## src/rtl/norm_pkg.sv

```systemverilog
// norm_pkg -- shared types and width helpers for the sequential normaliser.
//   norm_state_e  : FSM state encoding (IDLE, CHECK, SHIFT, ROUND, DONE)
//   norm_sum_w    : adder result width for a given mantissa width
//   norm_sign_idx : index of the sign bit inside the adder result
package norm_pkg;

  typedef enum logic [2:0] {
    S_IDLE  = 3'd0,
    S_CHECK = 3'd1,
    S_SHIFT = 3'd2,
    S_ROUND = 3'd3,
    S_DONE  = 3'd4
  } norm_state_e;

  // The adder result carries the hidden bit, a guard bit, the sign and one
  // extra carry bit above the mantissa.
  function automatic int norm_sum_w(input int mant_w);
    return mant_w + 3;
  endfunction

  function automatic int norm_sign_idx(input int sum_w);
    return sum_w - 2;
  endfunction

endpackage

```

## src/rtl/norm_round.sv

```systemverilog
// norm_round -- combinational round-to-nearest-even on a single guard bit.
//   mant_i  : truncated mantissa (hidden bit at MSB)
//   guard_i : first bit below the mantissa lsb
//   exp_i   : exponent belonging to mant_i
//   mant_o  : rounded mantissa
//   exp_o   : exponent after a possible carry-out renormalisation
//   ovf_o   : exponent ended up all-ones
// Only instantiated when NORM_ROUND_EN is defined.
module norm_round #(
  parameter int MANT_W = 8,
  parameter int EXP_W  = 8
) (
  input  logic [MANT_W-1:0] mant_i,
  input  logic              guard_i,
  input  logic [EXP_W-1:0]  exp_i,
  output logic [MANT_W-1:0] mant_o,
  output logic [EXP_W-1:0]  exp_o,
  output logic              ovf_o
);

  localparam logic [EXP_W-1:0] E_ONE = EXP_W'(1);

  logic [MANT_W:0] inc_w;

  // Without sticky bits a tie is guard=1 alone; round up only toward an even lsb.
  assign inc_w = {1'b0, mant_i} + {{MANT_W{1'b0}}, guard_i & mant_i[0]};

  always_comb begin
    mant_o = inc_w[MANT_W-1:0];
    exp_o  = exp_i;
    if (inc_w[MANT_W]) begin
      // All-ones mantissa rolled over: renormalise to 1.000 and bump the
      // exponent, which saturates at all-ones.
      mant_o = {1'b1, {(MANT_W-1){1'b0}}};
      exp_o  = (&exp_i) ? exp_i : exp_i + E_ONE;
    end
    ovf_o = &exp_o;
  end

endmodule

```

## src/rtl/normalise_seq.sv

```systemverilog
// normalise_seq -- handshaked multi-cycle normaliser for the BF16/INT8
// add/subtract datapath. Accepts the raw two's-complement adder sum and
// the pre-aligned exponent, normalises with one left shift per cycle.
//   clk, rst_n         : clock, asynchronous active-low reset
//   in_valid/in_ready  : operand handshake (ready only in IDLE)
//   int8               : 1 = integer result, 0 = float result
//   signa_int/signb_int: operand signs for the integer overflow check
//   mantissa_sum       : adder result, sign at SUM_W-2
//   exponent_res       : exponent before normalisation
//   out_valid/out_ready: result handshake, result held until accepted
//   mantissa_final, exponent_final, sign_res, overflow, underflow: result
// Optional feature: define NORM_ROUND_EN to add a ROUND state performing
// round-to-nearest-even on the guard bit; otherwise the guard is truncated.
module normalise_seq import norm_pkg::*; #(
  parameter int MANT_W = 8,
  parameter int EXP_W  = 8,
  parameter int SUM_W  = norm_sum_w(MANT_W)
) (
  input  logic              clk,
  input  logic              rst_n,
  input  logic              in_valid,
  output logic              in_ready,
  input  logic              int8,
  input  logic              signa_int,
  input  logic              signb_int,
  input  logic [SUM_W-1:0]  mantissa_sum,
  input  logic [EXP_W-1:0]  exponent_res,
  output logic              out_valid,
  input  logic              out_ready,
  output logic [MANT_W-1:0] mantissa_final,
  output logic [EXP_W-1:0]  exponent_final,
  output logic              sign_res,
  output logic              overflow,
  output logic              underflow
);

  localparam int SGN = norm_sign_idx(SUM_W);
  localparam int RW  = MANT_W + 1;  // mantissa plus guard bit
  localparam logic [EXP_W-1:0] E_ONE = EXP_W'(1);

  norm_state_e       state_q, state_d;
  logic [SUM_W-1:0]  sum_q, sum_d;
  logic              int8_q, int8_d;
  logic              sa_q, sa_d;
  logic              sb_q, sb_d;
  logic [RW-1:0]     r_q, r_d;
  logic [EXP_W-1:0]  e_q, e_d;
  logic [MANT_W-1:0] mant_q, mant_d;
  logic [EXP_W-1:0]  expo_q, expo_d;
  logic              sign_q, sign_d;
  logic              ovf_q, ovf_d;
  logic              uf_q, uf_d;

  logic [SUM_W-1:0]  mag_w;
  logic              int_ovf_w;
  logic [EXP_W-1:0]  e_inc_w;
  logic              shift_done_w;

  assign mag_w     = sum_q[SGN] ? -sum_q : sum_q;
  // Same-sign operands whose result sign disagrees have overflowed.
  assign int_ovf_w = (~sa_q & ~sb_q &  sum_q[MANT_W-1]) |
                     ( sa_q &  sb_q & ~sum_q[MANT_W-1]);
  assign e_inc_w   = (&e_q) ? e_q : e_q + E_ONE;
  assign shift_done_w = r_q[RW-1] | (e_q == '0);

`ifdef NORM_ROUND_EN
  logic              ufl_q, ufl_d;  // SHIFT ended on exponent underflow
  logic [MANT_W-1:0] rnd_mant_w;
  logic [EXP_W-1:0]  rnd_exp_w;
  logic              rnd_ovf_w;

  norm_round #(.MANT_W(MANT_W), .EXP_W(EXP_W)) u_round (
    .mant_i  (r_q[RW-1:1]),
    .guard_i (r_q[0]),
    .exp_i   (e_q),
    .mant_o  (rnd_mant_w),
    .exp_o   (rnd_exp_w),
    .ovf_o   (rnd_ovf_w)
  );
`endif

  always_comb begin
    state_d = state_q;
    sum_d   = sum_q;
    int8_d  = int8_q;
    sa_d    = sa_q;
    sb_d    = sb_q;
    r_d     = r_q;
    e_d     = e_q;
    mant_d  = mant_q;
    expo_d  = expo_q;
    sign_d  = sign_q;
    ovf_d   = ovf_q;
    uf_d    = uf_q;
`ifdef NORM_ROUND_EN
    ufl_d   = ufl_q;
`endif
    unique case (state_q)
      S_IDLE: begin
        if (in_valid) begin
          sum_d   = mantissa_sum;
          e_d     = exponent_res;
          int8_d  = int8;
          sa_d    = signa_int;
          sb_d    = signb_int;
          state_d = S_CHECK;
        end
      end
      S_CHECK: begin
        if (mag_w[SGN:0] == '0) begin
          mant_d  = '0;
          expo_d  = '0;
          sign_d  = sum_q[SGN];
          ovf_d   = 1'b0;
          uf_d    = 1'b0;
          state_d = S_DONE;
        end else if (int8_q) begin
          mant_d  = sum_q[MANT_W-1:0];
          expo_d  = '0;
          sign_d  = sum_q[SGN];
          ovf_d   = int_ovf_w;
          uf_d    = 1'b0;
          state_d = S_DONE;
        end else if (mag_w[MANT_W+1]) begin
          // Only the most negative sum reaches here: its magnitude is one
          // bit too wide, so pre-normalise it to 1.000 with E+1.
          r_d     = {1'b1, {(RW-1){1'b0}}};
          e_d     = e_inc_w;
          state_d = S_SHIFT;
        end else begin
          r_d     = mag_w[MANT_W:0];
          state_d = S_SHIFT;
        end
      end
      S_SHIFT: begin
        if (shift_done_w) begin
`ifdef NORM_ROUND_EN
          ufl_d   = ~r_q[RW-1];
          state_d = S_ROUND;
`else
          mant_d  = r_q[RW-1:1];
          expo_d  = e_q;
          sign_d  = sum_q[SGN];
          ovf_d   = &e_q;
          uf_d    = ~r_q[RW-1];
          state_d = S_DONE;
`endif
        end else begin
          r_d = r_q << 1;
          e_d = e_q - E_ONE;
        end
      end
`ifdef NORM_ROUND_EN
      S_ROUND: begin
        sign_d = sum_q[SGN];
        if (ufl_q) begin
          // Denormal-range results are passed through unrounded.
          mant_d = r_q[RW-1:1];
          expo_d = e_q;
          ovf_d  = 1'b0;
          uf_d   = 1'b1;
        end else begin
          mant_d = rnd_mant_w;
          expo_d = rnd_exp_w;
          ovf_d  = rnd_ovf_w;
          uf_d   = 1'b0;
        end
        state_d = S_DONE;
      end
`endif
      S_DONE: begin
        if (out_ready) state_d = S_IDLE;
      end
      default: state_d = S_IDLE;
    endcase
  end

  always_ff @(posedge clk or negedge rst_n) begin
    if (!rst_n) begin
      state_q <= S_IDLE;
      sum_q   <= '0;
      int8_q  <= 1'b0;
      sa_q    <= 1'b0;
      sb_q    <= 1'b0;
      r_q     <= '0;
      e_q     <= '0;
      mant_q  <= '0;
      expo_q  <= '0;
      sign_q  <= 1'b0;
      ovf_q   <= 1'b0;
      uf_q    <= 1'b0;
`ifdef NORM_ROUND_EN
      ufl_q   <= 1'b0;
`endif
    end else begin
      state_q <= state_d;
      sum_q   <= sum_d;
      int8_q  <= int8_d;
      sa_q    <= sa_d;
      sb_q    <= sb_d;
      r_q     <= r_d;
      e_q     <= e_d;
      mant_q  <= mant_d;
      expo_q  <= expo_d;
      sign_q  <= sign_d;
      ovf_q   <= ovf_d;
      uf_q    <= uf_d;
`ifdef NORM_ROUND_EN
      ufl_q   <= ufl_d;
`endif
    end
  end

  assign in_ready       = (state_q == S_IDLE);
  assign out_valid      = (state_q == S_DONE);
  assign mantissa_final = mant_q;
  assign exponent_final = expo_q;
  assign sign_res       = sign_q;
  assign overflow       = ovf_q;
  assign underflow      = uf_q;

endmodule
```

## config.mk

```make
export PLATFORM = asap7
export DESIGN_NAME = normalise_seq
export DESIGN_NICKNAME = d
export VERILOG_FILES = /design/src/rtl/norm_pkg.sv /design/src/rtl/norm_round.sv /design/src/rtl/normalise_seq.sv
export SDC_FILE = /design/constraint.sdc
export NUM_CORES = 1
export LEC_CHECK = 0
export BUFFER_PORTS_ARGS = -buffer_cell BUFx2_ASAP7_75t_R
export CORE_MARGIN = 1.5
export CORE_UTILIZATION = 45
export CORNER = BC
export CTS_BUF_LIST = BUFx4_ASAP7_75t_R BUFx8_ASAP7_75t_R
export CTS_CLUSTER_SIZE = 20
export DETAILED_ROUTE_END_ITERATION = 10
export PLACE_DENSITY = 0.75
export REMOVE_ABC_BUFFERS = 1
export SYNTH_ARGS = -nofsm -noshare
export SYNTH_HDL_FRONTEND = slang
export SYNTH_HIERARCHICAL = 1
export SYNTH_MINIMUM_KEEP_SIZE = 0
export SYNTH_SLANG_ARGS = --single-unit
```

## constraint.sdc

```tcl
# times in ps, capacitances in fF
create_clock -name clk -period 334 [get_ports clk]
set_input_delay 16.7 -clock clk [delete_from_list [all_inputs] [get_ports clk]]
set_output_delay 16.7 -clock clk [all_outputs]
set_load 0.5 [all_outputs]
```

==> results of run 1 <==
[cell usage after synthesis (2+ instances only)]
cell type	count	share of area, %
DFFASRHQNx1	52	44
AO21x1	40	7.9
INVx1	37	3.6
AND3x1	22	4.3
OA21x2	21	4.8
NAND2x1	19	3.7
BUFx2	17	2.8
NOR2x1	17	3.3
AO32x1	13	3.4
AOI21x1	12	3.1
OA211x2	11	2.9
AND2x2	9	1.8
OR3x1	8	1.6
AND4x1	7	1.6
OAI21x1	5	1.3
XNOR2x2	5	1.8
BUFx6f	4	1.3
OR4x1	4	0.92
OR2x2	3	0.59
NAND3x1	2	0.72
[metal layers]
layer	wire (µm)	global-route usage, %
M5	33	2.13
M7	0	0
M4	110	1.93
M6	0	0
M2	319	14.7
M3	446	13.8
[cell usage in the layout (no fill, tap or decap), types with 2 or more instances in the layout]
cell type,count
DFFASRHQNx1,52
AO21x1,40
BUFx4,5
OR2x2,3
AND2x2,9
OA211x2,11
TIEHIx1,52
BUFx3,6
OAI21x1,5
INVx1,37
NOR2x1,17
BUFx2,78
NAND3x1,2
AND4x1,7
XNOR2x2,5
AOI21x1,12
NAND2x1,19
OA21x2,21
OR3x1,8
AND3x1,22
AO32x1,13
OR4x1,4
[cell families after synthesis]
group,count (synthesis)
DFF,52
AOI/OAI and AO/OA,106
and+or+nand+nor,96
xor gates and xnor gates,6
buffers and inverters,59
other,1
adders and majority gates,1
[stage by stage]
stage          hold WS (ps)  util, %  instances  setup slack (ps)
6_report              -1.24     56.1        514              30.9
4_1_cts              0.0306     56.0        513              35.3
5_1_grt              0.0943     56.1        514              25.0
2_1_floorplan        -0.203        -        350             -37.6
3_3_place_gp           31.4     52.8        473              42.9
3_5_place_dp           31.6     52.8        473              39.7
[state kept, by name, summed over array words and instances, names as in the netlist]
| name | cells |
|---|---|
| e_q | 8 |
| exponent_final | 8 |
| int8_q | 1 |
| mantissa_final | 8 |
| overflow | 1 |
| r_q | 9 |
| sa_q | 1 |
| sb_q | 1 |
| sign_res | 1 |
| state_q | 3 |
| sum_q | 10 |
| underflow | 1 |
[worst min path at each step]
stage,start,end,slack [ps],depth (start not counted)
finish,rst_n,exponent_final[5],-1,1
global route,exponent_res[7],e_q[7],0.09,3
CTS,exponent_res[5],e_q[5],0.03,3
detailed placement,signb_int,sb_q,32,2
global placement,signa_int,sa_q,31,2
floorplan,rst_n,e_q[0],-0.2,0
[power by group through the flow]
stage / Clock (mW) / Combinational [mW] / Sequential, mW
4_1_cts: 0.127 / 0.916 / 0.530
5_1_grt: 0.132 / 0.961 / 0.540
6_report: 0.125 / 0.917 / 0.531
3_5_place_dp: 0 / 0.907 / 0.537
2_1_floorplan: 0 / 0.750 / 0.525
3_3_place_gp: 0 / 0.897 / 0.535
[worst reg2reg max path: stages (launching register included)]
cell	delay, ps
DFFASRHQNx1	58
AND2x2	35
NAND2x1	31
INVx1	32
FAx1	45
OR4x1	26
AOI211x1	15
OA21x2	20
AO21x1	16
AO32x1	23
[final cells by class]
cell class	count	area, µm²	share of cell area [%]
Tie cell	52	2.27	4.22
Clock inverter	3	0.262	0.487
Inverter	37	1.62	3.00
Multi-Input combinational cell	209	21.2	39.4
Timing Repair Buffer	84	6.21	11.5
Tap cell	72	2.10	3.90
Clock buffer	5	0.510	0.947
Sequential cell	52	19.7	36.6
==> impl_metrics.ini, run 1 <==
[synth]
ys_seq_elements = 52
syn_avg_cell_area_um2 = 0.139
synth_comb_area_leader = compound AO/OA/AOI/OAI gates
synthSimpleGateAreaFrac_pct = 20.3
async_reset_ff_share_pct = 100
synth_cell_types = 33
synth_fa_ha_area_share_pct = 0.459
synth-compound-area-share_pct = 24.7
yosysWarnings = 32
yosysSeqAreaShare_pct = 44.3
synth-main-ff-cell = DFFASRHQNx1
synth_area_um2 = 44.5
synthXorXnorAreaFrac_pct = 2.16
synthCells = 321

[timing]
post-route-period-util_pct = 90.8
rsz0062_at_grt = false
slew_violations = 0
holdWs_ps = -1.24
fmax_mhz = 3300
worst_pin_slew_ps = 185
period_minus_slack_ps = 303
fin_setup_tns_ps = 0
finalClockSkew_ps = 3.94
setup_viol = 0
hold_viol_final = 1
slew_headroom_pct = 42.1

[worst_setup_path]
cp_cell_sequence = AND2x2 > NAND2x1 > INVx1 > FAx1 > OR4x1 > AOI211x1 > OA21x2 > AO21x1 > AO32x1
cp.arrival_ps = 345
endpoint_kind = register
crit_cells = 9
crit_family = simple AND/OR/NAND/NOR gates
r2r_cells = 9
critPathLaunch = state_q[0]
cpPeakStageDelay_ps = 58
path_buf_inv = 1
cp-endpoint = e_q[6]
worstPathMaxFanout = 12
crit_path_start_kind = register
rr_endpoint = e_q[6]
reg2reg_slack_ps = 31
critPathSlowestCell = DFFASRHQNx1
path_class = reg -> reg
crit_required_ps = 376
r2r_start = state_q[0]

[clock_tree]
htree_levels = 2
cts_buffers = 5
cts_root_buf = BUFx4
clock_sinks = 52
postCtsSetupBuffers = 0
clk_pin_slew_ps = 24
ctsResizeCount = 0
cts_tree = built
ctsHoldBuffers = 32
cts_buffer_depth = 2
clk_latency_ps = 46

[outcome]
violations = negative hold slack
status = complete, but fails checks

[floorplanning]
io_pins = 47
die_h_um = 12.9
die_area_um2 = 168
die_x_um = 12.9
start_util_pct = 46.3
core_area_um2 = 96.1
rows = 36

[route]
drt-wirelength-per-cell_um = 1.77
vias_per_cell = 6.76
dr.pass1.iters = 3
detail-route-antenna-nets = 0
drtIter0Drc = 93
totalWireLength_um = 909
drcViolationCount = 0
num_vias = 3474

[placed_design]
port_buffers = 45
gp_congestion = 0.530
place_area_um2 = 50.7
hpwlAfterDp_um = 642

[pwr]
powerDensity_mw_per_mm2 = 29200
leakagePower_nw = 25.8
p_clk_share_pct = 7.9
cellInternalPower_mw = 0.902
total_power_mw = 1.57
ir_worst_vdd_v = 0.00794
power.switching_mw = 0.670
p_sw_share_pct = 42.6
combPwrFrac_pct = 58.3
p_seq_share_pct = 33.8

[grt]
first_global_vias = 3223
grt-ovfl-total = 0
grt_pass1_wl_um = 1480
grt_max_degree = 53
grtUsageTotal_pct = 6.67

[layout]
areaGrowthSynthToFinish_pct = 21.1
antenna_cells = 0
drive_gt1_share_pct = 33.3
fillers = 520
finalInstanceArea_um2 = 53.9
final_nets = 468

[min_path]
hold_path.class = in -> async

[flow_run]
drv_cap = 0
No activity file was read; power rests on OpenSTA's default activity.
==> inputs of run 2 (changes only) <==
- PLACE_DENSITY: 0.75 -> 0.78
- clock period: 334 -> 260 ps (I/O delays scaled with it)
==> impl_metrics.ini, run 2 (synthesis results as in run 1) <==
[timing]
slew_headroom_pct = 46.8
finalClockSkew_ps = 3.55
post-route-period-util_pct = 97.5
slew_violations = 0
fmax_mhz = 3950
hold_viol_final = 4
holdWs_ps = -3.15
worst_pin_slew_ps = 170
setup_viol = 0
rsz0062_at_grt = false
period_minus_slack_ps = 253
fin_setup_tns_ps = 0

[clock_tree]
clk_latency_ps = 45
cts_buffers = 5
cts_tree = built
cts_buffer_depth = 2
clk_pin_slew_ps = 22
cts_root_buf = BUFx4
clock_sinks = 52
htree_levels = 2

[worst_setup_path]
path_class = reg -> reg
cp.arrival_ps = 286
endpoint_kind = register
critPathSlowestCell = DFFASRHQNx1
crit_family = simple AND/OR/NAND/NOR gates
cpPeakStageDelay_ps = 57
crit_path_start_kind = register
worstPathMaxFanout = 20
cp_cell_sequence = INVx1 > BUFx3 > AND3x1 > AOI22x1 > BUFx6f > AND2x2 > NAND2x1 > OA21x2
crit_required_ps = 293
path_buf_inv = 3

[route]
dr.pass1.iters = 3
m2Wirelength_um = 334
drtIter0Drc = 107
m3_length_um = 449
vias_per_cell = 6.67
detail-route-antenna-nets = 0
dr_wl_m4_um = 99
drt-wirelength-per-cell_um = 1.73
drcViolationCount = 0
totalWireLength_um = 919
num_vias = 3550

[pwr]
leakagePower_nw = 27.4
combPwrFrac_pct = 62.3
cellInternalPower_mw = 1.24
powerDensity_mw_per_mm2 = 38000
p_clk_share_pct = 8.1
p_sw_share_pct = 41.5
total_power_mw = 2.11
ir_worst_vdd_v = 0.00964
p_seq_share_pct = 29.6
power.switching_mw = 0.877

[outcome]
status = complete, but fails checks
violations = negative hold slack

[layout]
regMostFlops = sum_q
antenna_cells = 0
final_nets = 486
fillers = 523
layout_commonest_cell = BUFx2
drive_gt1_share_pct = 35.9
reg_top3 = sum_q (10), r_q (9)
fin_util_pct = 57.9
areaGrowthSynthToFinish_pct = 25.0
largest_reg_flops = 10
final_cell_mix = 79 x BUFx2, 52 x DFFASRHQNx1, 52 x TIEHIx1, 40 x AO21x1, 37 x INVx1

[floorplanning]
io_pins = 47
rows = 36
core_area_um2 = 96.1
die_h_um = 12.9
start_util_pct = 46.3
die_area_um2 = 168
die_x_um = 12.9

[placed_design]
gp_congestion = 0.557
port_buffers = 45
hpwlAfterDp_um = 657

[flow_run]
drv_cap = 0

[grt]
grtUsageTotal_pct = 6.63
grt-ovfl-total = 0
grt_pass1_wl_um = 1480
grt_max_degree = 53
first_global_vias = 3194

[min_path]
hold_path.class = in -> async
[run 2: changes by cell type in the layout (fill, tap and decap cells not counted)]
cell,before,now
INVx4,1,0
BUFx2,78,79
BUFx8,0,1
BUFx3,6,22
BUFx6f,0,1
[run 2: final cells by class]
| type | count | area [µm²] | area share (%) |
|---|---|---|---|
| multi-input cells | 209 | 21.2 | 38.1 |
| inverters | 37 | 1.62 | 2.91 |
| tie cells | 52 | 2.27 | 4.09 |
| repair buffers | 102 | 7.83 | 14.1 |
| clock buffers | 6 | 0.685 | 1.23 |
| flip-flops and latches | 52 | 19.7 | 35.4 |
| clock inverters | 2 | 0.175 | 0.315 |
| well taps | 72 | 2.10 | 3.78 |
[run 2: power by group through the flow]
stage	combinational [mW]	sequential, mW	clock, mW
after floorplan	0.964	0.675	0
after global placement	1.28	0.632	0
after detailed placement	1.30	0.634	0
after CTS	1.31	0.624	0.172
after global routing	1.37	0.633	0.179
final	1.32	0.625	0.172
[run 2: final timing paths]
path                            startpoint                end  slack, ps  cells after the start
min reg2reg                         r_q[0]             r_q[0]         38                      1
max reg2reg                     state_q[1]  mantissa_final[5]          7                      8
min in group clk           mantissa_sum[8]           sum_q[8]          1                      4
min                                  rst_n  exponent_final[6]         -3                      1
max in group asynchronous            rst_n           sum_q[3]        227                      1
max                             state_q[1]  mantissa_final[5]          7                      8
[run 2: routing by layer]
| metal | share of wire [%] | global-route usage (%) | vias up |
|---|---|---|---|
| M1 | - | - | 1334 |
| M2 | 36 | 15.1 | 1943 |
| M3 | 49 | 13.4 | 234 |
| M4 | 11 | 1.76 | 39 |
| M5 | 3.9 | 2.13 | 0 |
| M6 | 0 | 0 | 0 |
| M7 | 0 | 0 | - |
[run 2: timing repair]
action | 4_1_cts | 5_1_grt
hold endpoints to repair | 20 | 0
resized for setup | 0 | 0
hold buffers | 34 | 0
setup buffers | 0 | 0
[run 2: metrics by stage]
step           cells  cell area (µm²)  setup WS [ps]
2_1_floorplan    350             44.8           -112
3_3_place_gp     490             52.3           17.4
3_5_place_dp     490             52.3           12.6
4_1_cts          532             55.6           10.9
5_1_grt          532             55.6          0.359
6_report         532             55.6           6.53
[run 2: worst reg2reg max path, stage by stage (launching register included)]
cell and delay [ps]:
DFFASRHQNx1 57, INVx1 17, BUFx3 24, AND3x1 26, AOI22x1 14, BUFx6f 23, AND2x2 41, NAND2x1 22
OA21x2 18
==> inputs of run 3 (changes only) <==
- ABC_CLOCK_PERIOD_IN_PS: default -> 260
- CTS_BUF_LIST: BUFx4_ASAP7_75t_R BUFx8_ASAP7_75t_R -> BUFx2_ASAP7_75t_R BUFx4_ASAP7_75t_R BUFx8_ASAP7_75t_R
- SYNTH_HIERARCHICAL: 1 -> default
- SYNTH_MINIMUM_KEEP_SIZE: 0 -> default
==> impl_metrics.ini, run 3 <==
[timing]
hold_viol_final = 0
setup_viol = 0
rsz0062_at_grt = false
setup_ws_ps = 10.3
worst_pin_slew_ps = 173
holdWs_ps = 2.06
post-route-period-util_pct = 96.1
fin_setup_tns_ps = 0
slew_violations = 0
finalClockSkew_ps = 5.10
period_minus_slack_ps = 250
fmax_mhz = 4000
slew_headroom_pct = 46.0

[layout]
layout_commonest_cell = BUFx2
fin_util_pct = 58.5
reg_top3 = sum_q (10), r_q (9)
areaGrowthSynthToFinish_pct = 26.2
final_nets = 495
finalInstanceArea_um2 = 56.2
regMostFlops = sum_q
drive_gt1_share_pct = 37.1
final_cell_mix = 93 x BUFx2, 52 x DFFASRHQNx1, 52 x TIEHIx1, 40 x AO21x1, 37 x INVx1
fillers = 529
final_cell_count_no_fill = 541
antenna_cells = 0
largest_reg_flops = 10

[route]
totalWireLength_um = 933
detail-route-antenna-nets = 0
vias_per_cell = 6.55
m2Wirelength_um = 344
dr.pass1.iters = 4
dr_wl_m4_um = 93
m3_length_um = 458
num_vias = 3541
drt-wirelength-per-cell_um = 1.72
drcViolationCount = 0
drtIter0Drc = 130

[synth]
synthCells = 321
synth.top_cell.area_share_pct = 44.3
synth-main-ff-cell = DFFASRHQNx1
async_reset_ff_share_pct = 100
synth_area_um2 = 44.5
synth_cell_types = 33
yosysWarnings = 1
synth_area_leaders = DFFASRHQNx1 44%, AO21x1 7.9%, OA21x2 4.8%
synth_top_cell_by_area = DFFASRHQNx1
synthTopCellsByCount = 52 x DFFASRHQNx1, 40 x AO21x1, 37 x INVx1, 22 x AND3x1, 21 x OA21x2
yosysSeqAreaShare_pct = 44.3
ys_seq_elements = 52
yosysMostFrequentCell = DFFASRHQNx1
syn_avg_cell_area_um2 = 0.139

[worst_setup_path]
crit_path_start_kind = register
cp.arrival_ps = 280
path_class = reg -> reg
endpoint_kind = register
crit_required_ps = 290
worstPathMaxFanout = 6

[pwr]
powerDensity_mw_per_mm2 = 37400
ir_worst_vdd_v = 0.0105
total_power_mw = 2.10
leakagePower_nw = 27.7

[clock_tree]
clock_sinks = 52
cts_buffers = 5
cts_buffer_depth = 2
clk_latency_ps = 45
cts_tree = built
htree_levels = 2
postCtsSetupBuffers = 0
cts_root_buf = BUFx2
clk_pin_slew_ps = 36

[placed_design]
hpwlAfterDp_um = 657
dp_cells = 490
gp_congestion = 0.557
place_area_um2 = 52.3
port_buffers = 45
dp_slack_ps = 12.6

[min_path]
hold_path.class = in -> reg

[floorplanning]
io_pins = 47
die_h_um = 12.9
die_x_um = 12.9
rows = 36
core_area_um2 = 96.1
die_area_um2 = 168
start_util_pct = 46.3

[grt]
grtUsageTotal_pct = 6.67
grt-ovfl-total = 0
grt_max_degree = 53
grt_pass1_wl_um = 1480
first_global_vias = 3199

[outcome]
status = finished, final reports clean

[flow_run]
drv_cap = 0
run 3: changes by cell type in the layout (fill, tap and decap cells not counted):
cell    delta
BUFx4      -5
AND2x2     -1
BUFx2     +14
AND2x4     +1
run 3: layout make-up:
cell class / count / area, µm² / area share, %
Clock inverter: 2 / 0.175 / 0.311
Inverter: 37 / 1.62 / 2.88
Clock buffer: 6 / 0.539 / 0.960
Tap cell: 72 / 2.10 / 3.74
Sequential cell: 52 / 19.7 / 35.1
Timing Repair Buffer: 111 / 8.49 / 15.1
Multi-Input combinational cell: 209 / 21.3 / 37.9
Tie cell: 52 / 2.27 / 4.05
run 3: routing by layer:
layer | GRT usage [%] | part of all wire [%] | vias to the layer above
M7 | 0 | 0 | -
M4 | 1.76 | 10 | 38
M1 | - | - | 1352
M5 | 2.20 | 3.9 | 0
M6 | 0 | 0 | 0
M2 | 15.3 | 37 | 1926
M3 | 13.4 | 49 | 225
run 3: cells by family after synthesis:
logic type	Yosys count	share of synthesized area [%]
flops	52	44.3
other cells	1	0.0983
xor+xnor	6	2.16
compound gates	106	24.7
fa+ha+maj	1	0.459
simple gates	96	20.3
buf+inv	59	7.93
run 3: repair_timing:
action                                  4_1_cts  5_1_grt
resized for setup                             0        1
hold endpoints to repair                     21        8
hold buffers                                 35        8
endpoints found under the setup margin        0        6
run 3: report_power, final:
group / leakage (nW) / switching (mW) / total (mW) / internal, mW
sequential: 6.00 / 0.111 / 0.626 / 0.514
combinational: 21.2 / 0.664 / 1.32 / 0.658
clock: 0.500 / 0.102 / 0.152 / 0.0500
run 3: worst max-delay path, stage by stage, from the launching register on:
cell and delay, ps:
DFFASRHQNx1 59, INVx1 17, NAND2x1 10, INVx1 18, FAx1 35, OR4x1 37
AOI211x1 12, OA21x2 19, AO21x1 11, AO32x1 18
run 3: path summary, 6_finish.rpt:
check                                      from  depth (start not counted)  slack, ps                 to
worst max-delay path                 state_q[1]                          9         10             e_q[6]
worst min-delay path            exponent_res[4]                          4          2             e_q[4]
worst max register to register       state_q[1]                          9         10             e_q[6]
worst min register to register           r_q[0]                          1         39             r_q[0]
max in group asynchronous                 rst_n                          2        212           sum_q[2]
min in group asynchronous                 rst_n                          2          6  exponent_final[6]
